[src/rtl/inha_led_game.sv]
// inha_led_game: a lit target rotates across the LED bar; pressing U on HIT_POS scores, otherwise it counts a miss.
// A press takes effect 2 edges after the pin is first sampled low. Define INHA_SCORE_DISPLAY_EN to show score/misses on the bar in WIN/LOSE.
module inha_led_game #(
  parameter int LED_W    = 8,
  parameter int TICK_DIV = 4,
  parameter int ROUNDS   = 8,
  parameter int MAX_MISS = 3,
  parameter int HIT_POS  = 0,
  localparam int SC_W    = $clog2(ROUNDS + 1)
) (
  input  logic             clk,
  input  logic             rst_n,
  input  logic             L,
  input  logic             R,
  input  logic             U,
  input  logic             D,
  input  logic             SW0,
  input  logic             SW1,
  input  logic             SW2,
  input  logic             SW3,
  output logic [LED_W-1:0] LED,
  output logic             RD,
  output logic             GN,
  output logic             YL,
  output logic [SC_W-1:0]  score
);

  localparam int TG_W = (LED_W > 1) ? $clog2(LED_W) : 1;
  localparam int MS_W = $clog2(MAX_MISS + 1);
  localparam int CT_W = $clog2(2 * TICK_DIV);

  localparam logic [TG_W-1:0] TG_TOP = TG_W'(LED_W - 1);
  localparam logic [TG_W-1:0] TG_HIT = TG_W'(HIT_POS);
  localparam logic [SC_W-1:0] SC_MAX = SC_W'(ROUNDS);
  localparam logic [MS_W-1:0] MS_MAX = MS_W'(MAX_MISS);
  localparam logic [CT_W-1:0] P_FAST = CT_W'(TICK_DIV - 1);
  localparam logic [CT_W-1:0] P_SLOW = CT_W'(2 * TICK_DIV - 1);

  typedef enum logic [2:0] {IDLE, PLAY, PAUSE, WIN, LOSE} state_t;

  state_t          state, state_nx;
  logic [TG_W-1:0] target, target_step;
  logic [MS_W-1:0] misses;
  logic [CT_W-1:0] tick, period;
  logic            left, slow, clear;

  // Pins idle high; a press is the 1->0 edge of the synchronised level.
  logic [7:0] pins, sync1, sync2, prev, press;
  logic       p_l, p_r, p_u, p_d, p_sw0, p_sw1, p_sw3;
  logic       unused_sw2;

  assign pins = {SW3, SW2, SW1, SW0, D, U, R, L};

  always_ff @(posedge clk) begin
    if (!rst_n) begin
      sync1 <= '1;
      sync2 <= '1;
      prev  <= '1;
    end else begin
      sync1 <= pins;
      sync2 <= sync1;
      prev  <= sync2;
    end
  end

  assign press      = prev & ~sync2;
  assign p_l        = press[0];
  assign p_r        = press[1];
  assign p_u        = press[2];
  assign p_d        = press[3];
  assign p_sw0      = press[4];
  assign p_sw1      = press[5];
  assign unused_sw2 = press[6];
  assign p_sw3      = press[7];

  always_ff @(posedge clk) begin
    if (!rst_n) state <= IDLE;
    else        state <= state_nx;
  end

  always_comb begin
    state_nx = state;
    if (p_sw3) begin
      state_nx = IDLE;
    end else begin
      case (state)
        IDLE, WIN, LOSE: if (p_sw0) state_nx = PLAY;
        PLAY: begin
          if (score == SC_MAX)       state_nx = WIN;
          else if (misses == MS_MAX) state_nx = LOSE;
          else if (p_sw1)            state_nx = PAUSE;
        end
        PAUSE:   if (p_sw1) state_nx = PLAY;
        default: state_nx = IDLE;
      endcase
    end
  end

  // Abort and (re)start both load the power-on game values.
  assign clear  = p_sw3 || (p_sw0 && (state inside {IDLE, WIN, LOSE}));
  assign period = slow ? P_SLOW : P_FAST;

  always_comb begin
    if (left) target_step = (target == TG_TOP) ? '0 : target + TG_W'(1);
    else      target_step = (target == '0) ? TG_TOP : target - TG_W'(1);
  end

  always_ff @(posedge clk) begin
    if (!rst_n || clear) begin
      target <= TG_TOP;
      left   <= 1'b0;
      slow   <= 1'b0;
      tick   <= '0;
      score  <= '0;
      misses <= '0;
    end else if (state == PLAY) begin
      if (p_l && !p_r)      left <= 1'b1;
      else if (p_r && !p_l) left <= 1'b0;

      if (p_d) begin
        slow <= ~slow;
        tick <= '0;
      end else if (tick == period) begin
        tick   <= '0;
        target <= target_step;
      end else begin
        tick <= tick + CT_W'(1);
      end

      // The hit test sees the target as it was before any step on this edge.
      if (p_u) begin
        if (target == TG_HIT) begin
          if (score != SC_MAX) score <= score + SC_W'(1);
        end else if (misses != MS_MAX) begin
          misses <= misses + MS_W'(1);
        end
      end
    end
  end

  always_comb begin
    LED = '0;
    RD  = 1'b0;
    GN  = 1'b0;
    YL  = 1'b0;
    case (state)
      IDLE: YL = 1'b1;
      PLAY: begin
        LED = LED_W'(1) << target;
        GN  = 1'b1;
      end
      PAUSE: begin
        LED = LED_W'(1) << target;
        YL  = 1'b1;
      end
      WIN: begin
        GN = 1'b1;
`ifdef INHA_SCORE_DISPLAY_EN
        LED = LED_W'(score);
`else
        LED = '1;
`endif
      end
      LOSE: begin
        RD = 1'b1;
`ifdef INHA_SCORE_DISPLAY_EN
        LED = LED_W'(misses);
`else
        LED = '0;
`endif
      end
      default: YL = 1'b1;
    endcase
  end

endmodule
[config.mk]
export PLATFORM = ihp-sg13g2
export DESIGN_NAME = inha_led_game
export DESIGN_NICKNAME = d
export VERILOG_FILES = /design/src/rtl/inha_led_game.sv
export SDC_FILE = /design/constraint.sdc
export NUM_CORES = 1
export LEC_CHECK = 0
export ABC_AREA = 1
export BUFFER_PORTS_ARGS = -buffer_cell sg13g2_buf_2
export CAP_MARGIN = 20
export CELL_PAD_IN_SITES_DETAIL_PLACEMENT = 0
export CELL_PAD_IN_SITES_GLOBAL_PLACEMENT = 1
export CORE_MARGIN = 20
export CORE_UTILIZATION = 33
export CTS_BUF_LIST = sg13g2_buf_16
export DETAILED_ROUTE_END_ITERATION = 8
export PLACE_DENSITY_LB_ADDON = 0.15
export SKIP_LAST_GASP = 1
export SYNTH_ARGS = -nofsm -noshare
export SYNTH_HDL_FRONTEND = slang
export SYNTH_SLANG_ARGS = --single-unit
[constraint.sdc]
create_clock -name clk -period 2.9 [get_ports clk]
set_clock_uncertainty 0.1 [all_clocks]
set_input_delay 0.725 -clock clk [delete_from_list [all_inputs] [get_ports clk]]
set_output_delay 0.725 -clock clk [all_outputs]
set_load 0.05 [all_outputs]
[ihp-sg13g2_excerpts/config.mk]
# From ihp-sg13g2/config.mk (excerpt)
# A value set with ?= is a default, which the design's own settings replace.
export DONT_USE_CELLS += \
sg13g2_lgcp_1 \
sg13g2_sighold \
sg13g2_slgcp_1 \
sg13g2_dfrbp_2
export IO_PLACER_V ?= Metal2
export IO_PLACER_H ?= Metal3
export MIN_ROUTING_LAYER    ?= Metal2
export MAX_ROUTING_LAYER    ?= Metal5
[ihp-sg13g2_excerpts/tech.lef]
# From ihp-sg13g2/lef/sg13g2_tech.lef (excerpt)
LAYER Metal1
  TYPE ROUTING ;
  DIRECTION HORIZONTAL ;
  PITCH 0.42 ;
  WIDTH 0.16 ;
END Metal1
LAYER Metal2
  TYPE ROUTING ;
  DIRECTION VERTICAL ;
  PITCH 0.48 ;
  WIDTH 0.20 ;
END Metal2
LAYER Metal3
  TYPE ROUTING ;
  DIRECTION HORIZONTAL ;
  PITCH 0.42 ;
  WIDTH 0.20 ;
END Metal3
LAYER Metal4
  TYPE ROUTING ;
  DIRECTION VERTICAL ;
  PITCH 0.48 ;
  WIDTH 0.20 ;
END Metal4
LAYER Metal5
  TYPE ROUTING ;
  DIRECTION HORIZONTAL ;
  PITCH 0.42 ;
  WIDTH 0.20 ;
END Metal5
# From ihp-sg13g2/lef/sg13g2_stdcell.lef (excerpt)
SITE CoreSite
  CLASS CORE ;
  SIZE 0.48 BY 3.78 ;
END CoreSite
[ihp-sg13g2_excerpts/setRC.tcl]
# From ihp-sg13g2/setRC.tcl (excerpt)
# Resistance in kohm and capacitance in pF, per um of wire. Final timing uses extracted values instead.
set_layer_rc -layer Metal2 -resistance 2.53519E-03 -capacitance 1.69121E-04
set_layer_rc -layer Metal3 -resistance 1.54329E-03 -capacitance 1.82832E-04
set_layer_rc -layer Metal4 -resistance 6.31424E-04 -capacitance 1.66454E-04
set_layer_rc -layer Metal5 -resistance 6.84051E-04 -capacitance 8.57431E-05
set_wire_rc -signal -resistance 2.07259E-03 -capacitance 1.73072E-04
set_wire_rc -clock -resistance 2.48603E-03 -capacitance 1.44812E-04
[ihp-sg13g2_excerpts/cells.lib]
/* Excerpt of the cell library that the flow read, with its values unchanged. Cells: for some kinds
   of gate, the type with the most total area after synthesis of run 1. Some cells of the worst
   setup path after synthesis of run 1 are included. Delay tables are given for some arcs of that
   path, cut to the rows and columns near its slews and loads. The other tables are samples, cut to
   their first index points. Other cells, attributes and tables are omitted. */
/* ihp-sg13g2/lib/sg13g2_stdcell_typ_1p20V_25C.lib */
library (sg13g2_stdcell_typ_1p20V_25C) {
  delay_model : table_lookup;
  capacitive_load_unit (1,pf);
  leakage_power_unit : "1pW";
  time_unit : "1ns";
  voltage_unit : "1V";
  input_threshold_pct_fall : 50;
  input_threshold_pct_rise : 50;
  nom_temperature : 25;
  nom_voltage : 1.2;
  output_threshold_pct_fall : 50;
  output_threshold_pct_rise : 50;
  slew_lower_threshold_pct_fall : 20;
  slew_lower_threshold_pct_rise : 20;
  slew_upper_threshold_pct_fall : 80;
  slew_upper_threshold_pct_rise : 80;
  operating_conditions (sg13g2_stdcell_typ_1p20V_25C) {
    process : 1;
    temperature : 25;
    voltage : 1.2;
  }
  lu_table_template (TIMING_DELAY_7x7ds1) {
    variable_1 : input_net_transition;
    variable_2 : total_output_net_capacitance;
  }
  power_lut_template (passive_POWER_7x1ds1) {
    variable_1 : input_transition_time;
  }
  cell (sg13g2_dfrbpq_1) {
    area : 48.9888;
    cell_leakage_power : 510.516;
    pin (Q) {
      direction : "output";
      function : "IQ";
      timing () {
        related_pin : "CLK";
        timing_sense : non_unate;
        timing_type : rising_edge;
        cell_rise (TIMING_DELAY_7x7ds1) {
          index_1 ("0.0186, 0.0966");
          index_2 ("0.001, 0.0234");
          values ( \
            "0.156312, 0.221556", \
            "0.193883, 0.259702" \
          );
        }
      }
    }
    pin (CLK) {
      direction : "input";
      capacitance : 0.00276968;
      internal_power () {
        rise_power (passive_POWER_7x1ds1) {
          index_1 ("0.0186, 0.0966");
          values ( \
            "0.0110468, 0.0106605" \
          );
        }
      }
    }
    pin (D) {
      direction : "input";
      capacitance : 0.00141962;
    }
    pin (RESET_B) {
      direction : "input";
      capacitance : 0.00508666;
    }
    ff (IQ,IQN) {
      clear : "RESET_B'";
      clocked_on : "CLK";
      next_state : "D";
    }
  }
  cell (sg13g2_inv_1) {
    area : 5.4432;
    pin (Y) {
      direction : "output";
      function : "!(A)";
      timing () {
        related_pin : "A";
        timing_sense : negative_unate;
        timing_type : combinational;
        cell_fall (TIMING_DELAY_7x7ds1) {
          index_1 ("0.0186, 0.0966, 0.174");
          index_2 ("0.0234, 0.039");
          values ( \
            "0.0721482, 0.106608", \
            "0.11785, 0.155482", \
            "0.151895, 0.196172" \
          );
        }
      }
    }
    pin (A) {
      direction : "input";
      capacitance : 0.00286745;
    }
  }
  cell (sg13g2_nand2_1) {
    area : 7.2576;
    cell_leakage_power : 81.2456;
    pin (Y) {
      direction : "output";
      function : "!(A*B)";
      timing () {
        related_pin : "A";
        timing_sense : negative_unate;
        timing_type : combinational;
        cell_rise (TIMING_DELAY_7x7ds1) {
          index_1 ("0.0966, 0.174");
          index_2 ("0.001, 0.0234, 0.039");
          values ( \
            "0.0437056, 0.129513, 0.174291", \
            "0.0541793, 0.163308, 0.213434" \
          );
        }
        cell_fall (TIMING_DELAY_7x7ds1) {
          index_1 ("0.174, 0.3294, 0.6408");
          index_2 ("0.001, 0.0234");
          values ( \
            "0.0657727, 0.201198", \
            "0.083334, 0.257155", \
            "0.108238, 0.339725" \
          );
        }
      }
    }
    pin (A) {
      direction : "input";
      capacitance : 0.00288593;
    }
    pin (B) {
      direction : "input";
      capacitance : 0.00297812;
    }
  }
  cell (sg13g2_nor2_1) {
    area : 7.2576;
    cell_leakage_power : 82.9235;
    pin (Y) {
      direction : "output";
      function : "!(A+B)";
    }
    pin (A) {
      direction : "input";
      capacitance : 0.00304068;
    }
    pin (B) {
      direction : "input";
      capacitance : 0.00291906;
    }
  }
  cell (sg13g2_nor2_2) {
    area : 10.8864;
    pin (Y) {
      direction : "output";
      function : "!(A+B)";
      timing () {
        related_pin : "B";
        timing_sense : negative_unate;
        timing_type : combinational;
        cell_rise (TIMING_DELAY_7x7ds1) {
          index_1 ("0.0186, 0.0966, 0.174");
          index_2 ("0.039, 0.0648");
          values ( \
            "0.144975, 0.219761", \
            "0.179925, 0.255235", \
            "0.212425, 0.289809" \
          );
        }
      }
    }
    pin (A) {
      direction : "input";
      capacitance : 0.00580332;
    }
    pin (B) {
      direction : "input";
      capacitance : 0.00560432;
    }
  }
  cell (sg13g2_o21ai_1) {
    area : 9.072;
    cell_leakage_power : 126.64;
    pin (Y) {
      direction : "output";
      function : "!((A1+A2)*B1)";
      timing () {
        related_pin : "A2";
        timing_sense : negative_unate;
        timing_type : combinational;
        cell_rise (TIMING_DELAY_7x7ds1) {
          index_1 ("0.0186, 0.0966");
          index_2 ("0.039, 0.0648, 0.108");
          values ( \
            "0.323736, 0.501108, 0.797254", \
            "0.359716, 0.537206, 0.834034" \
          );
        }
      }
    }
    pin (A1) {
      direction : "input";
      capacitance : 0.00337155;
    }
    pin (A2) {
      direction : "input";
      capacitance : 0.0033406;
    }
    pin (B1) {
      direction : "input";
      capacitance : 0.00320963;
    }
  }
}
Yosys cells after proc, flatten, opt, wreduce, memory -nomap -nowiden --
Cells that the tools add are included.
Word-level totals: bits in registers 41, input port bits 10, output and inout port bits 15, word-level logic and storage cells 76
Operators by class: add/sub/neg operators 5, equal/unequal tests 13, shifts and indexed selects 1, multiplexer cells 18, bitwise operators 6, reduce and logical (&&, ||, !) cells 23
Operator list (number):
- 2-to-1 mux 3 bit | 11
- case mux 8 bit (2 select lines) | 1
- case mux 3 bit (3 select lines) | 1
- AND 8 bit | 1
- inequality test 4 bit, second input constant | 2
- NOT 8 bit | 1
- AND reduction 4 bit | 2
- left shift 1 x 3 -> 8 bit, first input constant | 1
- adder 3 x 1 -> 3 bit, second input constant | 2
- equality test 3 x 2 -> 1 bit, second input constant | 2
- equality test 3 bit, second input constant | 2
- logical NOT 3 bit | 2
- inequality test 2 bit, second input constant | 3
- AND reduction 3 bit | 2
- OR reduction 2 bit | 3
- OR reduction 3 bit | 2
- 2-to-1 mux 1 bit | 5
- adder 4 x 1 -> 4 bit, second input constant | 1
- equality test 4 bit, second input constant | 1
- NOT 1 bit | 4
- AND reduction 2 bit | 2
- equality test 3 x 1 -> 1 bit, second input constant | 1
- equality test 3 bit | 1
- logical AND 1 bit | 3
- other kinds (7) | 10

Logic depth before layout (Yosys ltp) --
Gate-level depths: netlist of run 1.
word-level depth 6, gate-level depth with buffers 10, mapped depth without buffers 10

Worst setup path before layout of run 1 --
Ideal clock, no wire load.
path type register to output, start register state[0], end output LED[0], arrival time 1166 ps, data required time 2075 ps, slack 909 ps, cell stages (with the launch flop) 7, buffers on the path 0, cells stage by stage dfrbpq_1 > inv_4 > nor2_2 > nand2_1 > nand2_1 > inv_1 > o21ai_1
Between the ends: longest elaborated chain between the ends 3, elaborated cells on any way between the ends 5, those cells by class eq/ne (3); mux (1); reduce/logical (1)
RTL lines:
- from (decl) | line 41 | state_t state, state_nx;
- from (signal assigned) | line 78 | else state <= state_nx;
- equality test 3 x 1 -> 1 bit / equality test 3 x 2 -> 1 bit (equally long branches) | line 146 | case (state)
- OR reduction 2 bit (no source line)
- case mux 8 bit (2 select lines) * | line 146
- to (decl) | line 21 | output logic [LED_W-1:0] LED,
Every way passes the cells marked *; elsewhere a longest branch is shown, timed or not.

Worst setup path after layout of run 1 --
start register state[0], end output LED[2]
Same word-level chain as after synthesis.

Use of the excerpt's cells after synthesis of run 1 --
Cells by type:
- dfrbpq_1 | number 38, area of all instances 1861.6 um^2
- nand2_1 | number 33, area of all instances 239.5 um^2
- nor2_1 | number 20, area of all instances 145.2 um^2
- o21ai_1 | number 14, area of all instances 127.0 um^2
- inv_1 | number 23, area of all instances 125.2 um^2
- nor2_2 | number 3, area of all instances 32.7 um^2
- types not in the excerpt (21) | number 73, area of all instances 716.7 um^2
- total | number 204, area of all instances 3247.7 um^2

Worst setup path after synthesis of run 1, arc by arc --
Ideal clock, no wire load.
Launch: path type register to output, clock arrival at the launching flip-flop 0.0000 ns
Arcs:
- dfrbpq_1 | pins CLK to Q, edges rise to rise, slew at the input 0.0000 ns, load 0.0204 pF, cell delay 0.2037 ns
- inv_4 | pins A to Y, edges rise to fall, slew at the input 0.0916 ns, load 0.0166 pF, cell delay 0.0451 ns
- nor2_2 | pins B to Y, edges fall to rise, slew at the input 0.0310 ns, load 0.0559 pF, cell delay 0.1997 ns
- nand2_1 | pins A to Y, edges rise to fall, slew at the input 0.2450 ns, load 0.0113 pF, cell delay 0.1442 ns
- nand2_1 | pins A to Y, edges fall to rise, slew at the input 0.1127 ns, load 0.0029 pF, cell delay 0.0537 ns
- inv_1 | pins A to Y, edges rise to fall, slew at the input 0.0412 ns, load 0.0252 pF, cell delay 0.0896 ns
- o21ai_1 | pins A2 to Y, edges fall to rise, slew at the input 0.0844 ns, load 0.0500 pF, cell delay 0.4298 ns
At the end point: arrival time 1.1657 ns, data required time 2.0750 ns, slack 0.9093 ns

==> results of run 1 <==
-- power by group --
part,switching (mW),internal (mW)
combinational,0.146,0.0634
clock,0.166,0.452
sequential,0.0179,0.714
-- placed cells by master (no fill, tap or decap), types with 4 or more instances in the layout --
master / netlist / layout
dfrbpq_1: 38 / 38
tiehi: 1 / 38
nand2_1: 33 / 33
inv_1: 23 / 25
buf_2: 0 / 23
nor2_1: 20 / 20
nand2b_1: 17 / 17
o21ai_1: 14 / 14
nand3_1: 13 / 13
a21oi_1: 10 / 10
buf_16: 0 / 9
nor2b_1: 6 / 6
buf_1: 2 / 5
nor3_1: 4 / 4
-- flip-flops by register name (all words and copies together) (netlist names) --
signal  count
sync1       7
left        1
tick        3
prev        7
score       4
target      3
misses      2
sync2       7
state       3
slow        1
-- final cells by class --
cell class	instances	area [sq um]	share of cell area, %
flip-flops and latches	38	1862	44.69
multi-input cells	137	1214	29.14
clock buffers	9	408.2	9.800
tie cells	38	275.8	6.620
repair buffers	28	244.9	5.880
inverters	26	150.6	3.615
clock inverters	2	10.89	0.2613
-- path summary, 6_finish.rpt --
path	slack (ns)	from	cells after the start	endpoint
max reg2reg	1.64	state[2]	7	score[2]
min	0.16	sync1[1]	1	sync2[1]
max	0.96	state[0]	7	LED[2]
min reg2reg	0.16	sync1[1]	1	sync2[1]
-- cells by family (layout without fill, tap and decap cells) --
| family | count (synthesis) | count (layout) | share of synthesized area (%) |
|---|---|---|---|
| xor+xnor | 3 | 3 | 1.341 |
| simple gates | 106 | 106 | 27.71 |
| other cells | 1 | 38 | 0.2235 |
| flops | 38 | 38 | 57.32 |
| buf+inv | 28 | 65 | 5.084 |
| compound gates | 28 | 28 | 8.323 |
-- metrics by stage --
stage                     cell area (sq um)  power, mW  cells  worst slack, ns
after global routing                   4166      1.617    278           0.8147
after CTS                              4166      1.579    278           0.9295
after detailed placement               3747     0.9489    267            1.045
after floorplan                        3516     0.8914    241           0.9093
after global placement                 3747     0.9482    267            1.056
final                                  4166      1.560    278           0.9577
-- metal layers --
metal,global-route usage [%],vias to the layer above
Metal1,-,793
Metal2,8.995,540
Metal3,5.743,8
Metal5,0,-
Metal4,0,0
-- critical path, stage by stage, from the launching register on --
cell	delay, ns
dfrbpq_1	0.22
inv_4	0.05
nor2_2	0.07
nand2_1	0.15
nand2_1	0.06
inv_1	0.11
o21ai_1	0.12
buf_2	0.17
==> out/qor.csv, run 1 <==
metric;value;unit
synth_seq_cells;38;
ys_dominant_reg_cell;dfrbpq_1;
ir_drop;0.002330;V
syn_avg_cell_area;15.92;sq um
leakagePower;344.7;nW
initial_utilization;34.76;%
final_core_util;44.58;%
drt_first_pass_iters;4;
ant_nets;0;
antenna_found_initial;0;
clkTransAtPathRegs;0.02;ns
clockBufferDepth;2;
num_rows;25;
synthDominantCellAreaShare;57.32;%
first_global_vias;1402;
pin_count;25;
synthTopCellsByCount;dfrbpq_1 (38), nand2_1 (33), inv_1 (23), nor2_1 (20), nand2b_1 (17);
routed_wl;4529;um
yosys_warnings;1;
place_congestion;0.4892;
cts_htree_levels;3;
maxCapViolations;0;
syn_area;3248;sq um
yosysSeqAreaShare;57.32;%
grt_max_degree;9;
avgRoutedWirePerCell;16.29;um
rsz0062_at_grt;no;
relSlewSlack;90.29;%
fmax;0.5149;GHz
critPathCaptureType;output pin;
yosys-top-cells-area;dfrbpq_1 (57%), nand2_1 (7.4%), nand2b_1 (4.7%);
hold_path.class;reg -> reg;
core_area;9344;sq um
cp_data_required_time;2.08;ns
grt_pass1_wl;7754;um
cts_made_buffers;9;
ys_types;27;
die_area;19380;sq um
port_buffers;23;
cts.sinks;38;
n_fill_cell;579;
hold_viol;0;
syn_inst;204;
wl_metal3;2062;um
top_layer_used;Metal4;
finalMaxSlewViolations;0;
drc;0;
cp_max_fo;8;
drt_iter0_drc;32;
fin_nets;288;
dpl.hpwl;3496;um
nWellTaps;0;
wl_metal2;2438;um
yosysTopAreaCell;dfrbpq_1;
criticalPathCategory;reg -> out;
cts.repair.resized;0;
vias_per_cell;4.824;
chipWidth;139.2;um
fin_crit_sh;66.98;%
cts_setup_buffers;0;
clock_latency;0.16;ns
root_buffer;buf_16;
holdWs;0.1604;ns
power_density;374.4;nW/um^2
cts.hold.buffers_added;0;
setup_tns;0;ns
setup_viol;0;
cts_tree;built;
cp_data_arrival_time;1.12;ns
synth.most_common_cell;dfrbpq_1;
status;finished clean;
syn_to_final_growth;28.27;%
period_needed;1.942;ns
drive_above_1_share;15.83;%
worstMarginPinSlew;0.2435;ns
die-height;139.2;um
track_usage;3.585;%
diodes;0;
num_vias;1341;
crit_path_start_kind;flip-flop;
grt_overflow;0;
drv_fanout;0;
wl_metal4;27;um
Note: power is estimated with default switching activity, not from simulation.
==> run 2, diff against run 1 <==
Clock period 2.9 ns to 1.9 ns, I/O delays scaled along.
==> run 2 against run 1 <==
  * Total power is 53% higher
  * Via count is 1.1% higher
  * Global-route usage hardly changed
  * Routed wire length is 0.18% higher
  * Clock power is 53% higher
  * Sequential power is 53% higher
  * Non-clock buffer count stayed put
  * Critical path depth stayed put
  * First-iteration DRC count is 28% higher
  * Design area stayed put
  * Combinational power is 52% higher
  * Largest cell class unchanged
  * Largest power group unchanged
==> out/qor.csv, run 2 (synthesis gave the netlist of run 1 again) <==
metric;value;unit
criticalPathCategory;reg -> out;
dpl.hpwl;3547;um
switching_share;21.19;%
combPwrFrac;13.4;%
routed_wl;4537;um
vias_per_cell;4.878;
maxCapViolations;0;
hold_path.class;reg -> reg;
drv_fanout;0;
diodes;0;
root_buffer;buf_16;
place_congestion;0.4865;
ff_latch_area;1862;sq um
crit_path_start_kind;flip-flop;
crit_chain;inv_4 > nor2_2 > nand2_1 > nand2_1 > inv_1 > o21ai_1 > buf_2;
critPathCaptureType;output pin;
power_density;571.7;nW/um^2
leakagePower;342.8;nW
grt_max_degree;9;
fin_cells;278;
nWellTaps;0;
drive_above_1_share;15.83;%
fin_crit_sh;89.56;%
cp_data_arrival_time;1.13;ns
slowest_stage;dfrbpq_1;
setup_slack;0.1983;ns
first_global_vias;1403;
drc;0;
cts_tree;built;
multi_input_area;1214;sq um
cp_data_required_time;1.32;ns
chipWidth;139.2;um
crit_end;LED[0];
reg2reg_slack;0.64;ns
rsz0062_at_grt;no;
clockBufferDepth;2;
clkTransAtPathRegs;0.02;ns
grt_pass1_wl;7639;um
drt_iter0_drc;41;
die-height;139.2;um
status;finished clean;
path_delay_family;buffers and inverters;
antenna_found_initial;0;
cts.repair.resized;0;
avgRoutedWirePerCell;16.32;um
cts_made_buffers;9;
cp-startpoint;state[0];
pin_count;25;
finalMaxSlewViolations;0;
dp_cells;267;
die_area;19380;sq um
preCtsSetupSlack;0.3586;ns
cp_max_fo;8;
setup_viol;0;
grt_overflow;0;
cts_setup_buffers;0;
dpl_cell_area;3747;sq um
ir_drop;0.003461;V
power;2.382;mW
fmax;0.5877;GHz
relSlewSlack;90.38;%
num_vias;1356;
switchingPower;0.5047;mW
fin_area;4166;sq um
internal-power;1.877;mW
setup_tns;0;ns
syn_to_final_growth;28.27;%
p_clk_share;39.7;%
cts_htree_levels;3;
cts.hold.buffers_added;0;
crit_top_cell;nand2_1;
clock_latency;0.16;ns
ant_nets;0;
period_needed;1.702;ns
num_rows;25;
cp_num_buf_inv;3;
cp_slowest_stage_delay;0.22;ns
worstReg2RegEnd;score[0];
core_area;9344;sq um
track_usage;3.606;%
worst-path-stages;7;
initial_utilization;34.76;%
timing.rr.start;state[2];
worstMarginPinSlew;0.2412;ns
drt_first_pass_iters;4;
n_fill_cell;585;
rr_worst_depth;7;
reg.largest.list;prev x7, sync1 x7, sync2 x7;
port_buffers;23;
cts.sinks;38;
p_seq_share;46.9;%
final_cell_mix;dfrbpq_1 (38), tiehi (38), nand2_1 (33);
hold_viol;0;
fin_nets;288;
[run 2: cell counts in the layout (fill, tap and decap cells not counted)]
No cell type changed its count.
[run 2: metal layers]
layer   routed length, um  up-vias  global-route usage (%)
Metal4                 41        0                       0
Metal5                  0        -                       0
Metal2               2414      558                   9.067
Metal3               2082        8                   5.761
Metal1                  -      790                       -
[run 2: final cells by class]
cell class	instances	share of cell area (%)
tie	38	6.620
clock inverter	2	0.2613
timing repair buffer	28	5.880
sequential	38	44.69
inverter	26	3.615
multi-input combinational	137	29.14
clock buffer	9	9.800
[run 2: power groups by stage]
| stage | registers (mW) | clock network [mW] | logic [mW] |
|---|---|---|---|
| 2_1_floorplan | 1.12 | 0 | 0.243 |
| 3_3_place_gp | 1.12 | 0 | 0.323 |
| 3_5_place_dp | 1.12 | 0 | 0.323 |
| 4_1_cts | 1.12 | 0.967 | 0.324 |
| 5_1_grt | 1.12 | 0.998 | 0.357 |
| 6_report | 1.12 | 0.946 | 0.318 |
[run 2: worst min-delay path by stage]
stage	from	endpoint	slack [ns]	depth (start not counted)
floorplan	sync1[7]	sync2[7]	0.15	1
global placement	sync1[0]	sync2[0]	0.15	1
detailed placement	sync1[2]	sync2[2]	0.16	1
CTS	sync1[5]	sync2[5]	0.16	1
global route	sync1[5]	sync2[5]	0.17	1
finish	sync1[5]	sync2[5]	0.16	1
[run 2: through the flow]
step	utilization, %	hold WS [ns]
after floorplan	-	0.1517
after global placement	40.10	0.1540
after detailed placement	40.10	0.1575
after CTS	44.58	0.1627
after global routing	44.58	0.1697
final	44.58	0.1622
[run 2: worst register-to-register path: cells and delay by family (launching register included)]
family        cells  stage delay (ns)
simple gates      5             0.67
buf+inv           2             0.13
flops             1             0.24
==> run 3, diff against run 2 <==
Settings changed: ABC_AREA 1 to not set, CORE_ASPECT_RATIO set to 0.75, TNS_END_PERCENT set to 30.
==> run 3 against run 2 <==
  * Combinational power decreased by 79%
  * Area after synthesis increased by 2.5%
  * Worst hold slack got worse by 0.0026 ns
  * Routed wire length increased by 15%
  * Register-to-register slack got worse by 0.08 ns
  * Design area increased by 1.1%
  * Sequential cell count unchanged
  * Sequential power decreased by 5%
  * Sequential share of layout area decreased by 0.50 points
  * Highest routed layer unchanged
  * Count of clock-buffer cells in the layout unchanged
  * Non-clock buffer count increased by 5
  * Clock power about the same
==> out/qor.csv, run 3 <==
metric;value;unit
status;finished clean;
avgRoutedWirePerCell;19.74;um
p_clk_share;45.8;%
internal-power;1.767;mW
rsz0062_at_grt;no;
core_area;9620;sq um
rr_worst_depth;6;
n_fill_cell;594;
ys_types;30;
gr-usage-metal4;0;%
cts_setup_buffers;0;
yosys_warnings;1;
criticalPathCategory;reg -> out;
hold_viol;0;
combPwrFrac;3.2;%
crit_path_start_kind;flip-flop;
fin_crit_sh;87.91;%
syn_area;3329;sq um
holdWs;0.1596;ns
initial_utilization;34.61;%
clockBufferDepth;2;
globalRoutemetal2Util;9.031;%
yosysSeqAreaShare;55.91;%
dpl_cell_area;3794;sq um
wl_metal2;2678;um
switching_share;14.64;%
dpl.hpwl;3965;um
syn_avg_cell_area;17.25;sq um
vias_per_cell;5.140;
setup_viol;0;
hold_path.class;reg -> reg;
synthDominantCellAreaShare;55.91;%
synth.most_common_cell;dfrbpq_1;
finalMaxSlewViolations;0;
ir_drop;0.004490;V
dp_cells;253;
yosysTopAreaCell;dfrbpq_1;
cp_max_fo;6;
num_rows;22;
die-height;127.0;um
grt_busiest_layer;Metal2;
chipWidth;156.0;um
min_from;sync1[2];
fin_cells;264;
final_cell_mix;dfrbpq_1 (38), tiehi (38), nand2b_1 (29);
place_congestion;0.4972;
cp_data_required_time;1.32;ns
wl_metal3;2524;um
synth_seq_cells;38;
nWellTaps;0;
preCtsSetupSlack;0.3800;ns
clkTransAtPathRegs;0.02;ns
syn_inst;193;
setup_slack;0.2296;ns
grt_overflow;0;
wl_metal4;9;um
critPathCaptureType;output pin;
cts_made_buffers;9;
diodes;0;
worstMarginPinSlew;0.4205;ns
first_global_vias;1487;
cp_data_arrival_time;1.10;ns
reg.largest.list;prev x7, sync1 x7, sync2 x7;
power;2.070;mW
maxCapViolations;0;
period_needed;1.670;ns
grt_pass1_wl;8524;um
num_vias;1357;
fin_area;4213;sq um
yosys-top-cells-area;dfrbpq_1 (56%), nand2b_1 (7.9%), a21oi_1 (5.2%);
worstReg2RegEnd;score[0];
p_seq_share;51.0;%
drt_first_pass_iters;4;
cts_tree;built;
die_area;19810;sq um
port_buffers;23;
timing.rr.start;state[0];
switchingPower;0.3030;mW
routed_wl;5212;um
drt_iter0_drc;35;
setup_tns;0;ns
cts.repair.resized;0;
hold_end;sync2[2];
fmax;0.5987;GHz
syn_to_final_growth;26.54;%
ys_dominant_reg_cell;dfrbpq_1;
relSlewSlack;83.23;%
pin_count;25;
power_density;491.4;nW/um^2
clock_latency;0.16;ns
root_buffer;buf_16;
final_core_util;43.79;%
cts.sinks;38;
fin_nets;274;
use_metal3;6.863;%
grt_max_degree;9;
hold_depth;1;
cts.hold.buffers_added;0;
synthTopCellsByCount;dfrbpq_1 (38), nand2b_1 (29), a21oi_1 (19), nand3_1 (13), nand2_1 (10);
cts_htree_levels;3;
drc;0;
track_usage;3.912;%
drv_fanout;0;
ant_nets;0;
reg2reg_slack;0.56;ns
drive_above_1_share;14.02;%
antenna_found_initial;0;
leakagePower;359.1;nW
[run 3: changes by cell type in the layout (fill, tap and decap cells not counted), sizes merged, moves of 5 or more]
cell,before,now
a21oi,11,19
buf,37,42
inv,28,12
nand2,35,11
nand2b,17,30
nor2,23,9
o21ai,14,9
or3,0,6
[run 3: worst max-delay path by stage]
stage	slack, ns	endpoint	start	cells past startpoint
after floorplan	0.19	YL	state[1]	5
after global placement	0.39	LED[2]	state[0]	5
after detailed placement	0.38	LED[3]	state[0]	5
after CTS	0.20	LED[3]	state[0]	5
after global routing	0.1	LED[3]	state[0]	5
final	0.23	LED[3]	state[0]	5
[run 3: logic make-up after synthesis]
logic type	synth area share, %
flops	55.91
simple gates	28.01
other cells	0.2180
xor+xnor	0.8719
mux	2.180
compound gates	8.447
buf+inv	4.360
[run 3: critical path, cell delays in order, from the launching register on]
cell,delay [ns]
dfrbpq_1,0.24
or2_1,0.17
nor2b_1,0.17
nand3_1,0.11
a21oi_1,0.09
buf_2,0.16
[run 3: layer usage]
metal   vias to the layer above  part of all wire [%]
Metal5                        -                     0
Metal4                        0                  0.17
Metal3                        4                    48
Metal2                      564                    51
Metal1                      789                     -
[run 3: final cells by class]
type                       instances  area, sq um  area share, %
tie                               38        275.8          6.546
multi-input combinational        134         1315          31.22
inverter                          10        59.88          1.421
timing repair buffer              33        281.2          6.675
sequential                        38         1862          44.19
clock buffer                       9        408.2          9.690
clock inverter                     2        10.89         0.2584
[run 3: power by group through the flow]
stage                     registers [mW]  clock network [mW]  logic (mW)
after floorplan                     1.06                   0      0.0493
after global placement              1.06                   0      0.0656
after detailed placement            1.06                   0      0.0661
after CTS                           1.06               0.969      0.0663
after global routing                1.06                1.00      0.0745
final                               1.06               0.948      0.0656
